[config.mk]
export PLATFORM = asap7
export DESIGN_NAME = uart_controller
export DESIGN_NICKNAME = d
export VERILOG_FILES = /design/src/rtl/uart_controller.sv
export SDC_FILE = /design/constraint.sdc
export NUM_CORES = 1
export LEC_CHECK = 0
export BUFFER_PORTS_ARGS = -buffer_cell BUFx2_ASAP7_75t_R
export CAP_MARGIN = 25
export CORE_MARGIN = 1.2
export CORE_UTILIZATION = 35
export CORNER = TC
export DETAILED_ROUTE_END_ITERATION = 10
export GPL_TIMING_DRIVEN = 0
export HOLD_SLACK_MARGIN = 5.0
export SKIP_LAST_GASP = 1
export SLEW_MARGIN = 0
export SYNTH_ARGS = -nofsm -noshare
export SYNTH_HDL_FRONTEND = slang
export SYNTH_SLANG_ARGS = --single-unit
[constraint.sdc]
# times in ps, capacitances in fF
create_clock -name clk -period 776 [get_ports clk]
set_input_delay 0 -clock clk [delete_from_list [all_inputs] [get_ports clk]]
set_output_delay 0 -clock clk [all_outputs]
set_load 5 [all_outputs]
[src/rtl/uart_controller.sv]
// Memory-mapped UART: programmable divisor, TX/RX FIFOs, sticky error flags, level irq.
// Optional parity support is compiled in when UART_PARITY_EN is defined.
module uart_controller #(
  parameter int          CLOCK_FREQ   = 25000000,
  parameter int          DEFAULT_BAUD = 9600,
  parameter int          DATA_BITS    = 8,
  parameter int          FIFO_DEPTH   = 8,
  parameter logic [31:0] BASE_ADDRESS = 32'h00001000
) (
  input  logic        clk,
  input  logic        reset,
  input  logic        rx,
  output logic        tx,
  input  logic        read,
  input  logic        write,
  input  logic [31:0] address,
  input  logic [31:0] write_data,
  output logic [31:0] read_data,
  output logic        irq
);
  localparam int          AW          = $clog2(FIFO_DEPTH);
  localparam logic [15:0] DIV_RESET   = 16'(CLOCK_FREQ / DEFAULT_BAUD);
  localparam logic [31:0] ADDR_DATA   = BASE_ADDRESS;
  localparam logic [31:0] ADDR_STATUS = BASE_ADDRESS + 32'd4;
  localparam logic [31:0] ADDR_CTRL   = BASE_ADDRESS + 32'd8;
  localparam logic [2:0]  LAST_BIT    = 3'(DATA_BITS - 1);

  typedef enum logic [2:0] {S_IDLE, S_START, S_DATA, S_PARITY, S_STOP} state_t;

  logic [15:0] divisor_reg, eff_div;
  logic        tx_en_reg, rx_en_reg, rx_irq_en_reg, tx_irq_en_reg;
  logic        parity_en, parity_odd;
  logic        rxovr_reg, frame_err_reg, par_err_reg, txovf_reg;
  logic        irq_reg;

  logic sel_data, sel_status, sel_ctrl;
  logic wr_data, rd_data, wr_status, wr_ctrl;
  logic unused_bits;

  assign sel_data    = (address == ADDR_DATA);
  assign sel_status  = (address == ADDR_STATUS);
  assign sel_ctrl    = (address == ADDR_CTRL);
  assign wr_data     = write & sel_data;
  assign rd_data     = read & sel_data;
  assign wr_status   = write & sel_status;
  assign wr_ctrl     = write & sel_ctrl;
  assign unused_bits = ^write_data;
  assign eff_div     = (divisor_reg < 16'd4) ? 16'd4 : divisor_reg;

  // ---------------- FIFOs (extra pointer bit distinguishes full from empty)
  logic [DATA_BITS-1:0] tx_mem [FIFO_DEPTH];
  logic [DATA_BITS-1:0] rx_mem [FIFO_DEPTH];
  logic [AW:0] tx_wr_ptr_reg, tx_rd_ptr_reg, rx_wr_ptr_reg, rx_rd_ptr_reg;
  logic tx_empty, tx_full, rx_empty, rx_full;
  logic tx_push, tx_pop, rx_push, rx_pop;
  logic [DATA_BITS-1:0] tx_head, rx_head;

  assign tx_empty = (tx_wr_ptr_reg == tx_rd_ptr_reg);
  assign tx_full  = (tx_wr_ptr_reg[AW] != tx_rd_ptr_reg[AW]) &&
                    (tx_wr_ptr_reg[AW-1:0] == tx_rd_ptr_reg[AW-1:0]);
  assign rx_empty = (rx_wr_ptr_reg == rx_rd_ptr_reg);
  assign rx_full  = (rx_wr_ptr_reg[AW] != rx_rd_ptr_reg[AW]) &&
                    (rx_wr_ptr_reg[AW-1:0] == rx_rd_ptr_reg[AW-1:0]);
  assign tx_push  = wr_data & ~tx_full;
  assign rx_pop   = rd_data & ~rx_empty;
  assign tx_head  = tx_mem[tx_rd_ptr_reg[AW-1:0]];
  assign rx_head  = rx_mem[rx_rd_ptr_reg[AW-1:0]];

  logic [DATA_BITS-1:0] rx_shift_reg;

  always_ff @(posedge clk) begin
    if (tx_push) tx_mem[tx_wr_ptr_reg[AW-1:0]] <= write_data[DATA_BITS-1:0];
    if (rx_push) rx_mem[rx_wr_ptr_reg[AW-1:0]] <= rx_shift_reg;
  end

  always_ff @(posedge clk) begin
    if (reset) begin
      tx_wr_ptr_reg <= '0;
      tx_rd_ptr_reg <= '0;
      rx_wr_ptr_reg <= '0;
      rx_rd_ptr_reg <= '0;
    end else begin
      if (tx_push) tx_wr_ptr_reg <= tx_wr_ptr_reg + 1'b1;
      if (tx_pop)  tx_rd_ptr_reg <= tx_rd_ptr_reg + 1'b1;
      if (rx_push) rx_wr_ptr_reg <= rx_wr_ptr_reg + 1'b1;
      if (rx_pop)  rx_rd_ptr_reg <= rx_rd_ptr_reg + 1'b1;
    end
  end

  // ---------------- control register
  always_ff @(posedge clk) begin
    if (reset) begin
      divisor_reg   <= DIV_RESET;
      tx_en_reg     <= 1'b1;
      rx_en_reg     <= 1'b1;
      rx_irq_en_reg <= 1'b0;
      tx_irq_en_reg <= 1'b0;
    end else if (wr_ctrl) begin
      divisor_reg   <= write_data[15:0];
      tx_en_reg     <= write_data[16];
      rx_en_reg     <= write_data[17];
      rx_irq_en_reg <= write_data[18];
      tx_irq_en_reg <= write_data[19];
    end
  end

`ifdef UART_PARITY_EN
  logic parity_en_reg, parity_odd_reg;
  always_ff @(posedge clk) begin
    if (reset) begin
      parity_en_reg  <= 1'b0;
      parity_odd_reg <= 1'b0;
    end else if (wr_ctrl) begin
      parity_en_reg  <= write_data[20];
      parity_odd_reg <= write_data[21];
    end
  end
  assign parity_en  = parity_en_reg;
  assign parity_odd = parity_odd_reg;
`else
  assign parity_en  = 1'b0;
  assign parity_odd = 1'b0;
`endif

  // ---------------- TX engine; divisor and parity mode latched at frame start
  state_t               tx_state_reg, tx_state_next;
  logic [15:0]          tx_cnt_reg, tx_cnt_next, tx_div_reg, tx_div_next;
  logic [2:0]           tx_bit_reg, tx_bit_next;
  logic [DATA_BITS-1:0] tx_shift_reg, tx_shift_next;
  logic                 tx_par_reg, tx_par_next, tx_par_en_reg, tx_par_en_next;
  logic                 tx_line_reg, tx_line_next, tx_tick;

  assign tx_tick = (tx_cnt_reg == tx_div_reg - 16'd1);

  always_ff @(posedge clk) begin
    if (reset) begin
      tx_state_reg  <= S_IDLE;
      tx_cnt_reg    <= '0;
      tx_div_reg    <= 16'd4;
      tx_bit_reg    <= '0;
      tx_shift_reg  <= '0;
      tx_par_reg    <= 1'b0;
      tx_par_en_reg <= 1'b0;
      tx_line_reg   <= 1'b1;
    end else begin
      tx_state_reg  <= tx_state_next;
      tx_cnt_reg    <= tx_cnt_next;
      tx_div_reg    <= tx_div_next;
      tx_bit_reg    <= tx_bit_next;
      tx_shift_reg  <= tx_shift_next;
      tx_par_reg    <= tx_par_next;
      tx_par_en_reg <= tx_par_en_next;
      tx_line_reg   <= tx_line_next;
    end
  end

  always_comb begin
    tx_state_next  = tx_state_reg;
    tx_cnt_next    = tx_tick ? 16'd0 : tx_cnt_reg + 16'd1;
    tx_div_next    = tx_div_reg;
    tx_bit_next    = tx_bit_reg;
    tx_shift_next  = tx_shift_reg;
    tx_par_next    = tx_par_reg;
    tx_par_en_next = tx_par_en_reg;
    tx_line_next   = 1'b1;
    tx_pop         = 1'b0;
    unique case (tx_state_reg)
      S_IDLE: begin
        tx_cnt_next = '0;
        if (tx_en_reg && !tx_empty) begin
          tx_pop         = 1'b1;
          tx_state_next  = S_START;
          tx_shift_next  = tx_head;
          tx_div_next    = eff_div;
          tx_par_en_next = parity_en;
          tx_par_next    = (^tx_head) ^ parity_odd;
        end
      end
      S_START: begin
        tx_line_next = 1'b0;
        if (tx_tick) begin
          tx_state_next = S_DATA;
          tx_bit_next   = '0;
        end
      end
      S_DATA: begin
        tx_line_next = tx_shift_reg[0];
        if (tx_tick) begin
          tx_shift_next = tx_shift_reg >> 1;
          tx_bit_next   = tx_bit_reg + 3'd1;
          if (tx_bit_reg == LAST_BIT) tx_state_next = tx_par_en_reg ? S_PARITY : S_STOP;
        end
      end
      S_PARITY: begin
        tx_line_next = tx_par_reg;
        if (tx_tick) tx_state_next = S_STOP;
      end
      S_STOP: begin
        if (tx_tick) tx_state_next = S_IDLE;
      end
      default: tx_state_next = S_IDLE;
    endcase
  end

  assign tx = tx_line_reg;

  // ---------------- RX engine
  state_t               rx_state_reg, rx_state_next;
  logic [15:0]          rx_cnt_reg, rx_cnt_next, rx_div_reg, rx_div_next;
  logic [2:0]           rx_bit_reg, rx_bit_next;
  logic [DATA_BITS-1:0] rx_shift_next;
  logic                 rx_par_en_reg, rx_par_en_next, rx_odd_reg, rx_odd_next;
  logic                 rx_par_bit_reg, rx_par_bit_next;
  logic                 rx_sync1_reg, rx_sync2_reg, rx_prev_reg, rx_tick;
  logic                 frame_err_set, par_err_set, rxovr_set;

  assign rx_tick = (rx_cnt_reg == rx_div_reg - 16'd1);

  always_ff @(posedge clk) begin
    if (reset) begin
      rx_sync1_reg   <= 1'b1;
      rx_sync2_reg   <= 1'b1;
      rx_prev_reg    <= 1'b1;
      rx_state_reg   <= S_IDLE;
      rx_cnt_reg     <= '0;
      rx_div_reg     <= 16'd4;
      rx_bit_reg     <= '0;
      rx_shift_reg   <= '0;
      rx_par_en_reg  <= 1'b0;
      rx_odd_reg     <= 1'b0;
      rx_par_bit_reg <= 1'b0;
    end else begin
      rx_sync1_reg   <= rx;
      rx_sync2_reg   <= rx_sync1_reg;
      rx_prev_reg    <= rx_sync2_reg;
      rx_state_reg   <= rx_state_next;
      rx_cnt_reg     <= rx_cnt_next;
      rx_div_reg     <= rx_div_next;
      rx_bit_reg     <= rx_bit_next;
      rx_shift_reg   <= rx_shift_next;
      rx_par_en_reg  <= rx_par_en_next;
      rx_odd_reg     <= rx_odd_next;
      rx_par_bit_reg <= rx_par_bit_next;
    end
  end

  always_comb begin
    rx_state_next   = rx_state_reg;
    rx_cnt_next     = rx_tick ? 16'd0 : rx_cnt_reg + 16'd1;
    rx_div_next     = rx_div_reg;
    rx_bit_next     = rx_bit_reg;
    rx_shift_next   = rx_shift_reg;
    rx_par_en_next  = rx_par_en_reg;
    rx_odd_next     = rx_odd_reg;
    rx_par_bit_next = rx_par_bit_reg;
    rx_push         = 1'b0;
    frame_err_set   = 1'b0;
    par_err_set     = 1'b0;
    rxovr_set       = 1'b0;
    unique case (rx_state_reg)
      S_IDLE: begin
        rx_cnt_next = '0;
        if (rx_en_reg && rx_prev_reg && !rx_sync2_reg) begin
          rx_state_next  = S_START;
          rx_div_next    = eff_div;
          rx_par_en_next = parity_en;
          rx_odd_next    = parity_odd;
        end
      end
      S_START: begin
        // Mid-start-bit check rejects short glitches.
        if (rx_cnt_reg == (rx_div_reg >> 1) - 16'd1) begin
          rx_cnt_next   = '0;
          rx_bit_next   = '0;
          rx_state_next = rx_sync2_reg ? S_IDLE : S_DATA;
        end
      end
      S_DATA: begin
        if (rx_tick) begin
          rx_shift_next = {rx_sync2_reg, rx_shift_reg[DATA_BITS-1:1]};
          rx_bit_next   = rx_bit_reg + 3'd1;
          if (rx_bit_reg == LAST_BIT) rx_state_next = rx_par_en_reg ? S_PARITY : S_STOP;
        end
      end
      S_PARITY: begin
        if (rx_tick) begin
          rx_par_bit_next = rx_sync2_reg;
          rx_state_next   = S_STOP;
        end
      end
      S_STOP: begin
        if (rx_tick) begin
          rx_state_next = S_IDLE;
          if (!rx_sync2_reg) frame_err_set = 1'b1;
          else if (rx_par_en_reg && (rx_par_bit_reg != ((^rx_shift_reg) ^ rx_odd_reg)))
            par_err_set = 1'b1;
          else if (rx_full) rxovr_set = 1'b1;
          else rx_push = 1'b1;
        end
      end
      default: rx_state_next = S_IDLE;
    endcase
  end

  // ---------------- sticky flags (a new event wins over a same-cycle clear), irq
  always_ff @(posedge clk) begin
    if (reset) begin
      rxovr_reg     <= 1'b0;
      frame_err_reg <= 1'b0;
      par_err_reg   <= 1'b0;
      txovf_reg     <= 1'b0;
      irq_reg       <= 1'b0;
    end else begin
      rxovr_reg     <= rxovr_set     | (rxovr_reg     & ~(wr_status & write_data[5]));
      frame_err_reg <= frame_err_set | (frame_err_reg & ~(wr_status & write_data[6]));
      par_err_reg   <= par_err_set   | (par_err_reg   & ~(wr_status & write_data[7]));
      txovf_reg     <= (wr_data & tx_full) | (txovf_reg & ~(wr_status & write_data[8]));
      irq_reg       <= (rx_irq_en_reg & ~rx_empty) | (tx_irq_en_reg & tx_empty);
    end
  end

  assign irq = irq_reg;

  always_comb begin
    read_data = '0;
    if (read) begin
      if (sel_data && !rx_empty)
        read_data = {{(32-DATA_BITS){1'b0}}, rx_head};
      else if (sel_status)
        read_data = {23'd0, txovf_reg, par_err_reg, frame_err_reg, rxovr_reg,
                     (tx_state_reg != S_IDLE), tx_full, tx_empty, rx_full, ~rx_empty};
      else if (sel_ctrl)
        read_data = {10'd0, parity_odd, parity_en, tx_irq_en_reg, rx_irq_en_reg,
                     rx_en_reg, tx_en_reg, divisor_reg};
    end
  end
endmodule
[asap7_excerpts/config.mk]
# Excerpt of asap7/config.mk
# The design's config.mk overrides what is set with ?=.
export DONT_USE_CELLS          = *x1p*_ASAP7* *xp*_ASAP7*
export DONT_USE_CELLS          += SDF* ICG*
export IO_PLACER_H             ?= M4
export IO_PLACER_V             ?= M5
export PLACE_DENSITY ?= 0.60
export MIN_ROUTING_LAYER       ?= M2
export MIN_CLK_ROUTING_LAYER   ?= M4
export MAX_ROUTING_LAYER       ?= M7
[asap7_excerpts/tech.lef]
# Excerpt of asap7/lef/asap7_tech_1x_201209.lef
LAYER M2
  TYPE ROUTING ;
  DIRECTION HORIZONTAL ;
  WIDTH 0.018 ;
  PITCH 0.045 0.036 ;
END M2
LAYER M3
  TYPE ROUTING ;
  DIRECTION VERTICAL ;
  PITCH 0.036 ;
  WIDTH 0.018 ;
END M3
LAYER M4
  TYPE ROUTING ;
  DIRECTION HORIZONTAL ;
  PITCH 0.048 ;
  WIDTH 0.024 ;
END M4
LAYER M5
  TYPE ROUTING ;
  DIRECTION VERTICAL ;
  PITCH 0.048 ;
  WIDTH 0.024 ;
END M5
LAYER M6
  TYPE ROUTING ;
  DIRECTION HORIZONTAL ;
  PITCH 0.064 ;
  WIDTH 0.032 ;
END M6
LAYER M7
  TYPE ROUTING ;
  DIRECTION VERTICAL ;
  PITCH 0.064 ;
  WIDTH 0.032 ;
  TYPE ROUTING ;
  DIRECTION VERTICAL ;
END M7
# Excerpt of asap7/lef/asap7sc7p5t_28_R_1x_220121a.lef
SITE asap7sc7p5t
  CLASS CORE ;
  SIZE 0.054 BY 0.270 ;
END asap7sc7p5t
[asap7_excerpts/setRC.tcl]
# Excerpt of asap7/setRC.tcl
# kohm/um and fF/um, for estimates until the routed wires are extracted.
set_layer_rc -layer M2 -resistance 4.62311E-02 -capacitance 1.84542E-01
set_layer_rc -layer M3 -resistance 3.63251E-02 -capacitance 1.53955E-01
set_layer_rc -layer M4 -resistance 2.03083E-02 -capacitance 1.89434E-01
set_layer_rc -layer M5 -resistance 1.93005E-02 -capacitance 1.71593E-01
set_layer_rc -layer M6 -resistance 1.18619E-02 -capacitance 1.76146E-01
set_layer_rc -layer M7 -resistance 1.25311E-02 -capacitance 1.47030E-01
set_wire_rc -signal -resistance 3.23151E-02 -capacitance 1.73323E-01
set_wire_rc -clock -resistance 5.13971E-02 -capacitance 1.44549E-01
[asap7_excerpts/cells.lib]
/* Parts of the Liberty data used for synthesis and timing (excerpt, values as in the source).
   Cells: for some kinds of gate, the type with the most total area after synthesis (run 1). Some
   cells of the worst setup path after synthesis (run 1) are included. Delay tables are given for
   some arcs of that path, cut to the rows and columns near its slews and loads. Of an arc's
   conditions, only those that set its delay on the path are kept. All files have the units and
   conditions of the first. Everything else is left out. */
/* asap7/lib/NLDM/asap7sc7p5t_INVBUF_RVT_TT_nldm_220122.lib.gz */
library (asap7sc7p5t_INVBUF_RVT_TT_nldm_211120) {
  delay_model : table_lookup;
  capacitive_load_unit (1,ff);
  leakage_power_unit : "1pW";
  time_unit : "1ps";
  voltage_unit : "1V";
  nom_temperature : 25;
  nom_voltage : 0.7;
  operating_conditions (PVT_0P7V_25C) {
    process : 1;
    temperature : 25;
    voltage : 0.7;
  }
  lu_table_template (delay_template_7x7_x1) {
    variable_1 : input_net_transition;
    variable_2 : total_output_net_capacitance;
  }
  cell (BUFx3_ASAP7_75t_R) {
    area : 0.08748;
    pin (Y) {
      direction : output;
      function : "A";
      max_capacitance : 92.16;
      timing () {
        related_pin : "A";
        timing_sense : positive_unate;
        timing_type : combinational;
        cell_fall (delay_template_7x7_x1) {
          index_1 ("5, 10, 20");
          index_2 ("2.88, 5.76, 11.52");
          values ( \
            "18.8667, 22.6254, 29.2754", \
            "20.5664, 24.3236, 30.9962", \
            "24.2364, 27.9728, 34.4761" \
          );
        }
      }
    }
    pin (A) {
      direction : input;
      capacitance : 0.62959;
    }
  }
}
/* asap7/lib/NLDM/asap7sc7p5t_OA_RVT_TT_nldm_211120.lib.gz */
library (asap7sc7p5t_OA_RVT_TT_nldm_211120) {
  lu_table_template (delay_template_7x7_x1) {
    variable_1 : input_net_transition;
    variable_2 : total_output_net_capacitance;
  }
  cell (OA211x2_ASAP7_75t_R) {
    area : 0.11664;
    leakage_power () {
      value : 158.446;
    }
    pin (Y) {
      direction : output;
      function : "(A1 * B * C) + (A2 * B * C)";
      max_capacitance : 92.16;
      timing () {
        related_pin : "B";
        timing_sense : positive_unate;
        timing_type : combinational;
        when : "(A1 * !A2 * C)";
        cell_rise (delay_template_7x7_x1) {
          index_1 ("5, 10, 20");
          index_2 ("1.44, 2.88, 5.76");
          values ( \
            "26.8818, 31.0281, 37.9467", \
            "28.1596, 32.3016, 39.224", \
            "30.5514, 34.6914, 41.607" \
          );
        }
      }
    }
    pin (A1) {
      direction : input;
      capacitance : 0.488092;
    }
    pin (A2) {
      direction : input;
      capacitance : 0.516908;
    }
    pin (B) {
      direction : input;
      capacitance : 0.393812;
    }
    pin (C) {
      direction : input;
      capacitance : 0.404454;
    }
  }
}
/* asap7/lib/NLDM/asap7sc7p5t_SEQ_RVT_TT_nldm_220123.lib */
library (asap7sc7p5t_SEQ_RVT_TT_nldm_220123) {
  cell (DFFHQNx1_ASAP7_75t_R) {
    area : 0.2916;
    leakage_power () {
      value : 229.737;
    }
    pin (QN) {
      direction : output;
      function : "IQN";
      max_capacitance : 46.08;
    }
    pin (CLK) {
      direction : input;
      capacitance : 0.474736;
    }
    pin (D) {
      direction : input;
      capacitance : 0.558822;
    }
    ff (IQN,IQNN) {
      clocked_on : "CLK";
      next_state : "!D";
    }
  }
}
/* asap7/lib/NLDM/asap7sc7p5t_SIMPLE_RVT_TT_nldm_211120.lib.gz */
library (asap7sc7p5t_SIMPLE_RVT_TT_nldm_211120) {
  lu_table_template (delay_template_7x7_x1) {
    variable_1 : input_net_transition;
    variable_2 : total_output_net_capacitance;
  }
  cell (AND5x1_ASAP7_75t_R) {
    area : 0.11664;
    pin (Y) {
      direction : output;
      function : "(A * B * C * D * E)";
      max_capacitance : 368.64;
      timing () {
        related_pin : "E";
        timing_sense : positive_unate;
        timing_type : combinational;
        cell_rise (delay_template_7x7_x1) {
          index_1 ("10, 20, 40, 80");
          index_2 ("5.76, 11.52");
          values ( \
            "61.6169, 85.1596", \
            "63.2084, 86.7433", \
            "65.7611, 89.3145", \
            "69.8445, 93.4479" \
          );
        }
      }
    }
    pin (A) {
      direction : input;
      capacitance : 0.515454;
    }
    pin (B) {
      direction : input;
      capacitance : 0.467662;
    }
    pin (C) {
      direction : input;
      capacitance : 0.466734;
    }
    pin (D) {
      direction : input;
      capacitance : 0.468173;
    }
    pin (E) {
      direction : input;
      capacitance : 0.505024;
    }
  }
  cell (NAND2x1_ASAP7_75t_R) {
    area : 0.08748;
    leakage_power () {
      value : 91.2355;
    }
    pin (Y) {
      direction : output;
      function : "(!A) + (!B)";
      max_capacitance : 46.08;
      timing () {
        related_pin : "B";
        timing_sense : negative_unate;
        timing_type : combinational;
        cell_rise (delay_template_7x7_x1) {
          index_1 ("10, 20");
          index_2 ("0.72, 1.44");
          values ( \
            "10.162, 13.1686", \
            "13.3084, 16.7799" \
          );
        }
      }
    }
    pin (A) {
      direction : input;
      capacitance : 0.990183;
    }
    pin (B) {
      direction : input;
      capacitance : 0.990331;
    }
  }
  cell (OR4x1_ASAP7_75t_R) {
    area : 0.10206;
    pin (Y) {
      direction : output;
      function : "(A) + (B) + (C) + (D)";
      max_capacitance : 46.08;
      timing () {
        related_pin : "C";
        timing_sense : positive_unate;
        timing_type : combinational;
        cell_fall (delay_template_7x7_x1) {
          index_1 ("5, 10, 20");
          index_2 ("0.72, 1.44, 2.88");
          values ( \
            "35.9731, 40.037, 46.6531", \
            "37.0221, 41.0928, 47.6996", \
            "39.0437, 43.1296, 49.7185" \
          );
        }
      }
    }
    pin (A) {
      direction : input;
      capacitance : 0.596175;
    }
    pin (B) {
      direction : input;
      capacitance : 0.551855;
    }
    pin (C) {
      direction : input;
      capacitance : 0.547777;
    }
    pin (D) {
      direction : input;
      capacitance : 0.567232;
    }
  }
  cell (XNOR2x2_ASAP7_75t_R) {
    area : 0.16038;
    leakage_power () {
      value : 236.537;
    }
    pin (Y) {
      direction : output;
      function : "(A * B) + (!A * !B)";
      max_capacitance : 92.16;
    }
    pin (A) {
      direction : input;
      capacitance : 0.972655;
    }
    pin (B) {
      direction : input;
      capacitance : 0.940348;
    }
  }
}
# After elaboration in Yosys (flattened, before gate mapping)
# Memories as Yosys holds them, arrays and structs flattened. A register that Yosys moved wholly into a read port is not among the register bits.
# Index checks and enable logic that the tools add are counted.
[word_totals] reg_bits=138 ram_bits=128 in_bits=69 output_inout_bits=34 wordCells=182 memories=2
[op_classes] addsub=11 order_cmp=1 eq_ne=34 muxes=53 n_bitwise=27 reduce_logical=25
[memory_table] name="rx_mem" words=8 word_bits=8 rd=1 rd_clocked_by_memory_dff=1 write_ports=1 line_no="52" rtl="logic [DATA_BITS-1:0] rx_mem [FIFO_DEPTH];"
[memory_table] name="tx_mem" words=8 word_bits=8 rd=1 rd_clocked_by_memory_dff=1 write_ports=1 line_no="51" rtl="logic [DATA_BITS-1:0] tx_mem [FIFO_DEPTH];"
[op_table] op="equality test 32 x 13 -> 1 bit, second input constant" n=3
[op_table] op="2-to-1 mux 20 bit" n=4
[op_table] op="2-to-1 mux 3 bit" n=19
[op_table] op="equality test 16 bit" n=3
[op_table] op="2-to-1 mux 16 bit" n=3
[op_table] op="adder 16 x 1 -> 16 bit, second input constant" n=2
[op_table] op="case mux 16 bit (2 select lines)" n=1
[op_table] op="subtractor 16 x 1 -> 16 bit, second input constant" n=2
[op_table] op="case mux 3 bit (5 select lines)" n=2
[op_table] op="inequality test 2 bit, second input constant" n=12
[op_table] op="bitwise AND 1 bit" n=17
[op_table] op="2-to-1 mux 1 bit" n=17
[op_table] op="adder 4 x 1 -> 4 bit, second input constant" n=4
[op_table] op="less-than comparator 16 x 3 -> 1 bit, second input constant" n=1
[op_table] op="2-to-1 mux 8 bit" n=2
[op_table] op="case mux 8 bit (2 select lines)" n=1
[op_table] op="subtractor 15 x 1 -> 16 bit, second input constant" n=1
[op_table] op="equality test 3 x 2 -> 1 bit, second input constant" n=4
[op_table] op="equality test 3 bit, second input constant" n=4
[op_table] op="case mux 3 bit (2 select lines)" n=2
[op_table] op="AND reduction 6 bit" n=2
[op_table] op="AND reduction 3 bit" n=3
[op_table] op="equality test 4 bit" n=2
[op_table] op="parity 8 bit" n=1
[op_table] op="other kinds (15)" n=39

# Longest topological paths before layout
# Gate-level depths: netlist (run 1).
[depth] depth_word=8 ltp_mapped=11 depth_no_buf=8

# Least setup slack after synthesis (run 1)
# Ideal clock, no wire load.
[synth_timing] path_kind="register to register" start="register tx_div_reg[2]" end="register tx_shift_reg[5]" setup_ps=20.1 t_arrival_ps=421.9 t_required_ps=755.9 slack_ps=333.9 stages_incl_launch_ff=12 path_buffers=3 cell_sequence="DFFHQNx1 -> AND5x1 -> AND5x1 -> XNOR2x2 -> OR4x1 -> OR5x1 -> BUFx3 -> OA21x2 -> BUFx3 -> BUFx4f -> NAND2x1 -> OA211x2"
[synth_between] elab_chain_cells=4
[synth_lines] item="from (decl)" line_no="127" rtl="logic [15:0] tx_cnt_reg, tx_cnt_next, tx_div_reg, tx_div_next;"
[synth_lines] item="from (signal assigned)" line_no="148" rtl="tx_div_reg <= tx_div_next;"
[synth_lines] item="subtractor 16 x 1 -> 16 bit" line_no="133" rtl="assign tx_tick = (tx_cnt_reg == tx_div_reg - 16'd1);"
[synth_lines] item="equality test 16 bit" line_no="133"
[synth_lines] item="inequality test 2 bit (no source line)"
[synth_lines] item="AND reduction 3 bit (no source line)"
[synth_lines] item="to (signal assigned)" line_no="150" rtl="tx_shift_reg <= tx_shift_next;"
[synth_lines] item="to (decl)" line_no="129" rtl="logic [DATA_BITS-1:0] tx_shift_reg, tx_shift_next;"
# Every way passes these cells.
# A chain may end at the register's enable or synchronous reset.

# Final worst setup path (run 1)
[layout_timing] start="register tx_div_reg[2]" end="register tx_shift_reg[6]"
# Same word-level chain as after synthesis.

# Cells and area after synthesis (run 1), for the excerpt's cell types
[synth_cell_usage] cell_type="DFFHQNx1" n=272 total_area_um2=79.315
[synth_cell_usage] cell_type="NAND2x1" n=252 total_area_um2=22.045
[synth_cell_usage] cell_type="OA211x2" n=116 total_area_um2=13.530
[synth_cell_usage] cell_type="XNOR2x2" n=68 total_area_um2=10.906
[synth_cell_usage] cell_type="OR4x1" n=26 total_area_um2=2.654
[synth_cell_usage] cell_type="BUFx3" n=21 total_area_um2=1.837
[synth_cell_usage] cell_type="AND5x1" n=14 total_area_um2=1.633
[synth_cell_usage] cell_type="types not in the excerpt (31)" n=905 total_area_um2=82.129
[synth_cell_usage] cell_type="total" n=1674 total_area_um2=214.049

# Slew, load and delay along the worst setup path after synthesis (run 1)
# Ideal clock, no wire load.
[synth_launch] path_kind="register to register" launch_clk_at_ps=0.0
[synth_arcs] cell_type="DFFHQNx1" pins="CLK -> QN" edges="rise -> rise" input_slew_ps=0.0 fanout=6 output_load_fF=4.73 arc_delay_ps=66.5 t_out_ps=66.5
[synth_arcs] cell_type="AND5x1" pins="C -> Y" edges="rise -> rise" input_slew_ps=52.3 fanout=5 output_load_fF=3.11 arc_delay_ps=56.8 t_out_ps=123.3
[synth_arcs] cell_type="AND5x1" pins="E -> Y" edges="rise -> rise" input_slew_ps=37.3 fanout=1 output_load_fF=0.94 arc_delay_ps=45.7 t_out_ps=169.0
[synth_arcs] cell_type="XNOR2x2" pins="B -> Y" edges="rise -> fall" input_slew_ps=18.9 fanout=1 output_load_fF=0.55 arc_delay_ps=35.7 t_out_ps=204.7
[synth_arcs] cell_type="OR4x1" pins="C -> Y" edges="fall -> fall" input_slew_ps=9.0 fanout=1 output_load_fF=0.51 arc_delay_ps=35.6 t_out_ps=240.3
[synth_arcs] cell_type="OR5x1" pins="E -> Y" edges="fall -> fall" input_slew_ps=12.5 fanout=1 output_load_fF=0.63 arc_delay_ps=46.4 t_out_ps=286.7
[synth_arcs] cell_type="BUFx3" pins="A -> Y" edges="fall -> fall" input_slew_ps=15.5 fanout=7 output_load_fF=4.41 arc_delay_ps=24.6 t_out_ps=311.3
[synth_arcs] cell_type="OA21x2" pins="A1 -> Y" edges="fall -> fall" input_slew_ps=14.6 fanout=1 output_load_fF=0.63 arc_delay_ps=24.3 t_out_ps=335.6
[synth_arcs] cell_type="BUFx3" pins="A -> Y" edges="fall -> fall" input_slew_ps=8.7 fanout=6 output_load_fF=5.96 arc_delay_ps=24.1 t_out_ps=359.7
[synth_arcs] cell_type="BUFx4f" pins="A -> Y" edges="fall -> fall" input_slew_ps=17.9 fanout=10 output_load_fF=5.79 arc_delay_ps=25.2 t_out_ps=384.9
[synth_arcs] cell_type="NAND2x1" pins="B -> Y" edges="fall -> rise" input_slew_ps=14.4 fanout=1 output_load_fF=0.39 arc_delay_ps=10.1 t_out_ps=395.0
[synth_arcs] cell_type="OA211x2" pins="B -> Y" edges="rise -> rise" input_slew_ps=15.5 fanout=1 output_load_fF=0.56 arc_delay_ps=26.9 t_out_ps=421.9
[synth_path_end] t_arrival_ps=421.9 t_required_ps=755.9 slack_ps=333.9

==> run_results.csv, run 1 <==
group,metric,value,unit
clock_tree,root_buffer,"BUFx8",
floorplanning,ioPinCount,103,
clock_tree,numCtsBuffers,17,
timing,fin_setup_tns,0,ps
clock_tree,clock_latency,88,ps
global_routing,m2_usage,19.5,%
route,wire_per_inst,2.32,µm
route,drt_first_pass_iters,4,
synth,ys_ff_latch,272,
placement,placed_cells,1937,
outcome,status,"finished clean",
layout,nNetsFinal,1941,
hold_path,min_path_type,"input pin to flip-flop",
critical_path,cp.arrival,545,ps
critical_path,cp_max_fo,10,
floorplanning,core_area,606,µm²
timing,hold_violations,0,
layout,area_delta_synth_final,11.5,%
synth,syn_inst,1674,
clock_tree,cts_setup_buffers,0,
floorplanning,fp.dieH,27.1,µm
critical_path,path_class,"flip-flop to flip-flop",
floorplanning,floorplan.initialDensity,35.3,%
layout,num_antenna_cells,0,
global_routing,grt_pass1_wl,7300,µm
critical_path,critPathMaxStageDelay,76,ps
timing,clock_skew,8.74,ps
synth,yosysWarnings,1,
run,maxCapViolCount,0,
synth,postSynthAreaPerCell,0.128,µm²
critical_path,cp_data_required_time,845,ps
power,power,0.000907,W
clock_tree,cts_resized,0,
layout,final_cells,2062,
clock_tree,cts_buffer_depth,3,
clock_tree,cts.clk_slew.worst_paths,18,ps
global_routing,use_m4,1.48,%
layout,layout_commonest_cell,"BUFx2",
timing,maxSlewViolCount,0,
placement,place_congestion,0.560,
critical_path,end_kind,"flip-flop",
route,wl,4780,µm
power,leakagePower,257,nW
synth,ys.flop_type,"DFFHQNx1",
route,vias,15206,
floorplanning,rows,91,
global_routing,grt_use_m3,14.9,%
timing,setup-violations-final,0,
clock_tree,htree_levels,1,
synth,synth.distinct_cells,38,
floorplanning,fp.dieW,27.1,µm
route,drt_iter0_drc,289,
route,vias_per_cell,7.37,
synth,seq_area_frac_synth,37.1,%
critical_path,crit_slowest_cell,"DFFHQNx1",
timing,clock.fmax,2.10,GHz
global_routing,grt-busiest-layer,"M2",
global_routing,grt_max_degree,23,
critical_path,cp-start-kind,"flip-flop",
route,drc,0,
timing,worst_slew_pin_slew,82.7,ps
global_routing,grt_pass1_vias,13859,
timing,rsz0062_at_grt,"false",
route,antenna_left,0,
clock_tree,clock-sinks,272,
synth,netlist_area,214,µm²
timing,fin_crit,476,ps
synth,synth_top_area_share,37.1,%
power,powerDensity,3800,nW/µm²
synth,synth_area_leaders,"DFFHQNx1 37%, NAND2x1 10%, OA211x2 6.3%, OA21x2 6.1%, XNOR2x2 5.1%",
placement,port_buffers,70,
critical_path,critPathTopFamily,"simple AND/OR/NAND/NOR gates",
clock_tree,hold_buffers,98,
timing,relSlewSlack,74.2,%
timing,final.period_utilization,61.3,%
layout,layout_common_cells,"274 x BUFx2, 272 x DFFHQNx1, 252 x NAND2x1",
critical_path,cp_cell_sequence,"AND5x1, AND5x1, XNOR2x2, OR4x1, OR5x1, BUFx3, OA21x2, BUFx3, BUFx4f, NAND2x1, OA211x2",
power,irDropWorstVdd,1430,µV
critical_path,crit_buf_inv,3,
floorplanning,fp.dieArea,736,µm²
layout,fillers,2899,
global_routing,grt_use_total,7.63,%
clock_tree,cts_tree,"built",
synth,yosys.area.top_type,"DFFHQNx1",
global_routing,overflow,0,
synth,async_flop_share,0,%
placement,dp_hpwl,3520,µm
layout,final_layout_size_suffix_gt1_share,41.3,%
## synthesized netlist by cell type (14+ instances only)
| cell | count |
|---|---|
| AND2x2 | 71 |
| AND3x1 | 56 |
| AND4x1 | 28 |
| AND5x1 | 14 |
| AO21x1 | 62 |
| AOI21x1 | 43 |
| BUFx2 | 104 |
| BUFx3 | 21 |
| DFFHQNx1 | 272 |
| INVx1 | 144 |
| NAND2x1 | 252 |
| NOR2x1 | 54 |
| OA211x2 | 116 |
| OA21x2 | 128 |
| OAI21x1 | 20 |
| OR2x2 | 27 |
| OR3x1 | 69 |
| OR4x1 | 26 |
| OR5x1 | 15 |
| XNOR2x2 | 68 |
| XOR2x2 | 26 |
## worst min-delay path, cell delays in order
cell	delay [ps]
BUFx2	13
BUFx2	19
AND3x1	37
AOI21x1	13
OA21x2	24
## through the flow
stage | hold WS, ps | worst slack (ps) | utilization [%] | instance area (µm²)
after floorplan | 10.1 | 334 | - | 215
after global placement | 31.8 | 309 | 37.1 | 225
after detailed placement | 31.3 | 308 | 37.1 | 225
after CTS | 5.08 | 303 | 39.4 | 239
after global routing | 5.89 | 294 | 39.4 | 239
final | 7.07 | 300 | 39.4 | 239
## worst paths after layout
path,start,slack [ps],depth (start not counted),to
hold reg to reg,rx_sync1_reg$_SDFF_PP1_,45,1,rx_sync2_reg$_SDFF_PP1_
setup / recovery,tx_div_reg[2]$_SDFFE_PP1P_,300,11,tx_shift_reg[6]$_SDFFE_PP0P_
hold / removal,write,7,5,frame_err_reg$_SDFF_PP0_
setup reg to reg,tx_div_reg[2]$_SDFFE_PP1P_,300,11,tx_shift_reg[6]$_SDFFE_PP0P_
## cell families (layout without fill, tap and decap cells)
| kind of cell | count (synthesis) | in the layout | synth area share, % |
|---|---|---|---|
| XOR/XNOR | 99 | 99 | 7.45 |
| AND/OR/NAND/NOR | 628 | 628 | 27.3 |
| buffers and inverters | 279 | 474 | 7.97 |
| flip-flops | 272 | 272 | 37.1 |
| AO/OA/AOI/OAI | 395 | 395 | 20.2 |
| other | 1 | 12 | 0.0204 |
## power by group
part / internal (W) / total (W) / switching [W] / leakage [nW]
Combinational: 0.0000703 / 0.000138 / 0.0000678 / 188
Sequential: 0.000436 / 0.000449 / 0.0000121 / 58.8
Clock: 0.000172 / 0.000320 / 0.000148 / 9.96
## routing by layer
layer / wire length (µm) / vias up
M7: 0 / -
M3: 2230 / 679
M2: 2100 / 8442
M5: 86 / 0
M4: 365 / 66
M6: 0 / 0
M1: - / 6019
## final cells by class
type,instances,area [µm²],share of cell area [%]
plain buffers,135,10.8,4.51
clock buffers,25,6.36,2.66
clock inverters,2,0.175,0.0733
inverters,144,6.30,2.64
multi-input cells,1122,118,49.3
flip-flops and latches,272,79.3,33.2
well taps,182,5.31,2.22
tie cells,12,0.525,0.220
repair buffers,168,12.2,5.13
Note: power is estimated with default switching activity, not from simulation.
==> run 2: changes to the inputs <==
clock period = 448 ps   (was 776 ps; I/O delays follow)
==> run_results.csv, run 2 (synthesis results as in run 1) <==
group,metric,value,unit
outcome,status,"finished clean",
timing,clock_skew,7.75,ps
placement,placed_cells,1937,
route,drt_first_pass_iters,4,
timing,setup_slack,4.11,ps
placement,place_congestion,0.560,
power,leakagePower,263,nW
global_routing,grt_use_m3,15.0,%
global_routing,grt_use_total,7.65,%
layout,layout_commonest_cell,"BUFx2",
hold_path,min_path_type,"input pin to flip-flop",
route,drt_iter0_drc,295,
global_routing,overflow,0,
critical_path,cp.arrival,516,ps
floorplanning,floorplan.initialDensity,35.3,%
layout,fillers,2894,
timing,maxSlewViolCount,0,
hold_path,hp-start,"rx",
placement,pre_cts_ws,-20.3,ps
hold_path,hold_path_depth,6,
clock_tree,cts_tree,"built",
route,antenna_left,0,
route,wl,4830,µm
timing,hold_violations,0,
route,drc,0,
placement,dp_hpwl,3520,µm
layout,final_layout_size_suffix_gt1_share,42.8,%
global_routing,grt_pass1_wl,7320,µm
global_routing,use_m4,1.48,%
clock_tree,root_buffer,"BUFx8",
run,maxCapViolCount,0,
critical_path,r2r_cells,9,
clock_tree,cts.clk_slew.worst_paths,17,ps
hold_path,hold_end,"rx_sync1_reg$_SDFF_PP1_",
timing,setup-violations-final,0,
floorplanning,fp.dieW,27.1,µm
global_routing,m2_usage,19.5,%
power,irDropWorstVdd,2500,µV
floorplanning,core_area,606,µm²
timing,worst_slew_pin_slew,80.8,ps
timing,final.period_utilization,99.1,%
route,wire_per_inst,2.32,µm
layout,final_cells,2083,
timing,rsz0062_at_grt,"true",
clock_tree,clock_latency,87,ps
clock_tree,numCtsBuffers,17,
critical_path,end_kind,"flip-flop",
critical_path,cp_data_required_time,520,ps
clock_tree,clock-sinks,272,
timing,clock.fmax,2.25,GHz
layout,num_antenna_cells,0,
route,vias_per_cell,7.33,
route,vias,15275,
critical_path,rrSetupSlack,4,ps
floorplanning,fp.dieArea,736,µm²
critical_path,crit-reg2reg-capture,"rx_mem[2][3]$_DFFE_PP_",
power,powerDensity,6530,nW/µm²
floorplanning,ioPinCount,103,
critical_path,reg2reg_from,"rx_div_reg[3]$_SDFFE_PP0P_",
clock_tree,htree_levels,1,
floorplanning,fp.dieH,27.1,µm
layout,layout_common_cells,"272 x BUFx2, 268 x DFFHQNx1, 252 x NAND2x1",
timing,fin_crit,444,ps
global_routing,grt-busiest-layer,"M2",
clock_tree,cts_buffer_depth,3,
global_routing,grt_pass1_vias,13902,
floorplanning,rows,91,
critical_path,path_class,"flip-flop to flip-flop",
critical_path,cp_max_fo,8,
global_routing,grt_max_degree,23,
timing,relSlewSlack,74.7,%
placement,port_buffers,70,
critical_path,cp-start-kind,"flip-flop",
layout,area_delta_synth_final,12.9,%
layout,nNetsFinal,1962,
run 2: cell types whose count changed in the layout (fill, tap and decap cells not counted), moves of 4 or more:
cell,change
AND2x4,+4
DFFHQNx1,-4
BUFx3,+18
DFFHQNx2,+4
AND2x2,-4
run 2: how the worst max path moves through the flow:
stage | from | to | slack [ps] | cells after the start
floorplan | tx_div_reg[2]$_SDFFE_PP1P_ | tx_shift_reg[5]$_SDFFE_PP0P_ | 6 | 11
global placement | tx_div_reg[1]$_SDFFE_PP0P_ | tx_shift_reg[6]$_SDFFE_PP0P_ | -19 | 11
detailed placement | tx_div_reg[2]$_SDFFE_PP1P_ | tx_shift_reg[6]$_SDFFE_PP0P_ | -20 | 11
CTS | tx_div_reg[2]$_SDFFE_PP1P_ | tx_shift_reg[6]$_SDFFE_PP0P_ | -0.4 | 11
global route | rx_div_reg[3]$_SDFFE_PP0P_ | rx_mem[2][3]$_DFFE_PP_ | -2 | 9
finish | rx_div_reg[3]$_SDFFE_PP0P_ | rx_mem[2][3]$_DFFE_PP_ | 4 | 9
run 2: worst max-delay path, cell delays in order, from the launching register on:
cell	delay [ps]
DFFHQNx1	55
BUFx6f	22
AND5x2	50
AND4x2	45
XNOR2x2	37
OR4x1	42
OR4x2	58
OR5x2	71
AND2x2	33
AOI21x1	11
run 2: per-stage QoR:
step	utilization [%]	total power, W	cell area [µm²]	hold slack [ps]	TNS (ps)
CTS	39.4	0.00158	239	5.08	-0.422
floorplan	-	0.000991	215	10.1	0
global placement	37.1	0.00103	225	31.8	-450
finish	39.9	0.00158	242	7.68	0
detailed placement	37.1	0.00103	225	31.3	-534
global route	39.9	0.00162	242	5.89	-7.00
run 2: per-layer routing:
metal | wire length (µm) | vias up
M1 | - | 6062
M4 | 358 | 61
M6 | 0 | 0
M7 | 0 | -
M2 | 2120 | 8482
M5 | 83 | 0
M3 | 2270 | 670
run 2: final cells by class:
type                       instances  area, µm²  area share, %
tap                              182       5.31           2.20
multi-input combinational       1122        119           49.0
timing repair buffer             189       14.1           5.83
clock buffer                      25       6.36           2.63
clock inverter                     2      0.175         0.0724
inverter                         144       6.30           2.61
sequential                       272       79.4           32.8
buffer                           135       11.0           4.56
tie                               12      0.525          0.217
run 2: repair_timing:
action	in CTS	in global routing
resized for setup	6	21
setup buffers	5	16
endpoints found under the hold margin	123	0
pin swaps	2	6
endpoints found under the setup margin	58	80
cloned	0	0
hold buffers	98	0
run 2: power by group:
group / switching, W / leakage (nW) / internal, W
Clock: 0.000257 / 9.96 / 0.000297
Sequential: 0.0000190 / 59.0 / 0.000756
Combinational: 0.000122 / 194 / 0.000128
==> run 3: changes to the inputs <==
CORE_MARGIN = 1   (was 1.2)
==> run_results.csv, run 3 (synthesis results as in run 1) <==
group,metric,value,unit
floorplanning,core_area,606,µm²
layout,num_antenna_cells,0,
route,wl_m4,404,µm
global_routing,grt_pass1_wl,7390,µm
timing,maxSlewViolCount,0,
layout,seq_area,79.4,µm²
placement,dp_hpwl,3520,µm
floorplanning,ioPinCount,103,
clock_tree,clock_latency,88,ps
power,leakagePower,265,nW
timing,hold_violations,0,
timing,clock_skew,9.75,ps
layout,nNetsFinal,1973,
timing,final.period_utilization,99.3,%
critical_path,reg2reg_from,"rx_div_reg[0]$_SDFFE_PP0P_",
critical_path,cp-startpoint,"rx_div_reg[0]$_SDFFE_PP0P_",
clock_tree,cts_tree,"built",
global_routing,grt_use_total,8.03,%
layout,layout_commonest_cell,"BUFx2",
route,wl_m3,2300,µm
floorplanning,rows,91,
critical_path,critPathTopFamily,"simple AND/OR/NAND/NOR gates",
layout,final_layout_size_suffix_gt1_share,43.0,%
power,power,0.00159,W
route,antenna_left,0,
floorplanning,fp.dieH,26.7,µm
timing,setup_slack,3.11,ps
global_routing,overflow,0,
floorplanning,fp.dieArea,714,µm²
route,wl,4830,µm
floorplanning,fp.dieW,26.7,µm
route,drt_iter0_drc,305,
layout,multi_input_area,118,µm²
global_routing,grt_max_degree,23,
critical_path,cp_max_fo,8,
route,drt_first_pass_iters,4,
clock_tree,clock-sinks,272,
critical_path,critPathMaxStageDelay,70,ps
route,vias_per_cell,7.29,
floorplanning,floorplan.initialDensity,35.3,%
route,wl_m2,2060,µm
outcome,status,"finished clean",
clock_tree,htree_levels,1,
power,irDropWorstVdd,2540,µV
timing,fin_crit,445,ps
clock_tree,root_buffer,"BUFx8",
hold_path,hp-start,"write_data[3]",
layout,fillers,2954,
layout,layout_common_cells,"278 x BUFx2, 268 x DFFHQNx1, 252 x NAND2x1",
critical_path,path_class,"flip-flop to flip-flop",
run,maxCapViolCount,0,
critical_path,crit_buf_inv,1,
route,wire_per_inst,2.31,µm
hold_path,min_path_type,"input pin to flip-flop",
clock_tree,cts_buffer_depth,3,
timing,worst_slew_pin_slew,83.5,ps
placement,port_buffers,70,
global_routing,grt_pass1_vias,14225,
timing,relSlewSlack,73.9,%
critical_path,cp_data_required_time,520,ps
timing,clock.fmax,2.25,GHz
critical_path,end_kind,"flip-flop",
power,powerDensity,6560,nW/µm²
placement,pre_cts_ws,-20.8,ps
route,drc,0,
route,vias,15272,
critical_path,cp-start-kind,"flip-flop",
clock_tree,numCtsBuffers,17,
placement,place_congestion,0.573,
clock_tree,cts.clk_slew.worst_paths,16,ps
timing,setup-violations-final,0,
layout,area_delta_synth_final,13.4,%
critical_path,crit_slowest_cell,"OR5x2",
critical_path,cp_cell_sequence,"BUFx6f, AND5x2, AND4x2, XNOR2x2, OR4x1, OR4x2, OR5x2, AND2x2, AOI21x1",
critical_path,cp.arrival,517,ps
-- run 3: changes by cell type in the layout (fill, tap and decap cells not counted), sizes merged --
cell | before | now
BUF | 349 | 360
-- run 3: path summary, 6_finish.rpt --
| kind | depth (start not counted) | endpoint | slack, ps |
|---|---|---|---|
| worst max-delay path | 9 | rx_mem[5][2]$_DFFE_PP_ | 3 |
| worst min-delay path | 5 | tx_mem[4][3]$_DFFE_PP_ | 8 |
| worst max register to register | 9 | rx_mem[5][2]$_DFFE_PP_ | 3 |
| worst min register to register | 1 | rx_sync2_reg$_SDFF_PP1_ | 46 |
-- run 3: what timing repair did --
action / 4_1_cts / 5_1_grt
pin swaps: 2 / 9
hold endpoints to repair: 124 / 0
setup buffers: 5 / 22
endpoints found under the setup margin: 59 / 80
resized for setup: 9 / 15
hold buffers: 104 / 0
-- run 3: power breakdown --
group | leakage, nW | switching [W] | internal [W] | total [W]
registers | 59.0 | 0.0000186 | 0.000756 | 0.000775
clock network | 10.4 | 0.000258 | 0.000309 | 0.000567
logic | 196 | 0.000123 | 0.000128 | 0.000251
total | 265 | 0.000400 | 0.00119 | 0.00159
-- run 3: worst min-delay path: stages --
cell and delay [ps]:
BUFx2 15, BUFx2 17, BUFx2 17, BUFx2 30, OA21x2 29
-- run 3: layout make-up --
type                       count  area share (%)
buffer                       134            4.54
clock buffer                  25            2.70
clock inverter                 2          0.0901
inverter                     144            2.59
multi-input combinational   1122            48.8
sequential                   272            32.7
tap                          182            2.19
tie                           12           0.216
timing repair buffer         201            6.20
-- run 3: stage by stage --
step / utilization, % / TNS [ps] / hold WS [ps] / cells / area (µm²)
global route: 40.0 / -0.606 / 5.26 / 2094 / 243
CTS: 39.6 / 0 / 5.27 / 2073 / 240
detailed placement: 37.1 / -570 / 31.3 / 1937 / 225
floorplan: - / 0 / 10.1 / 1685 / 215
finish: 40.0 / 0 / 8.16 / 2094 / 243
global placement: 37.1 / -459 / 31.9 / 1937 / 225
-- run 3: per-layer routing --
| metal | vias to the layer above | global-route usage, % | part of all wire, % |
|---|---|---|---|
| M1 | 6084 | - | - |
| M2 | 8465 | 19.9 | 43 |
| M3 | 666 | 16.2 | 48 |
| M4 | 57 | 1.75 | 8.4 |
| M5 | 0 | 1.08 | 1.4 |
| M6 | 0 | 0 | 0 |
| M7 | - | 0 | 0 |
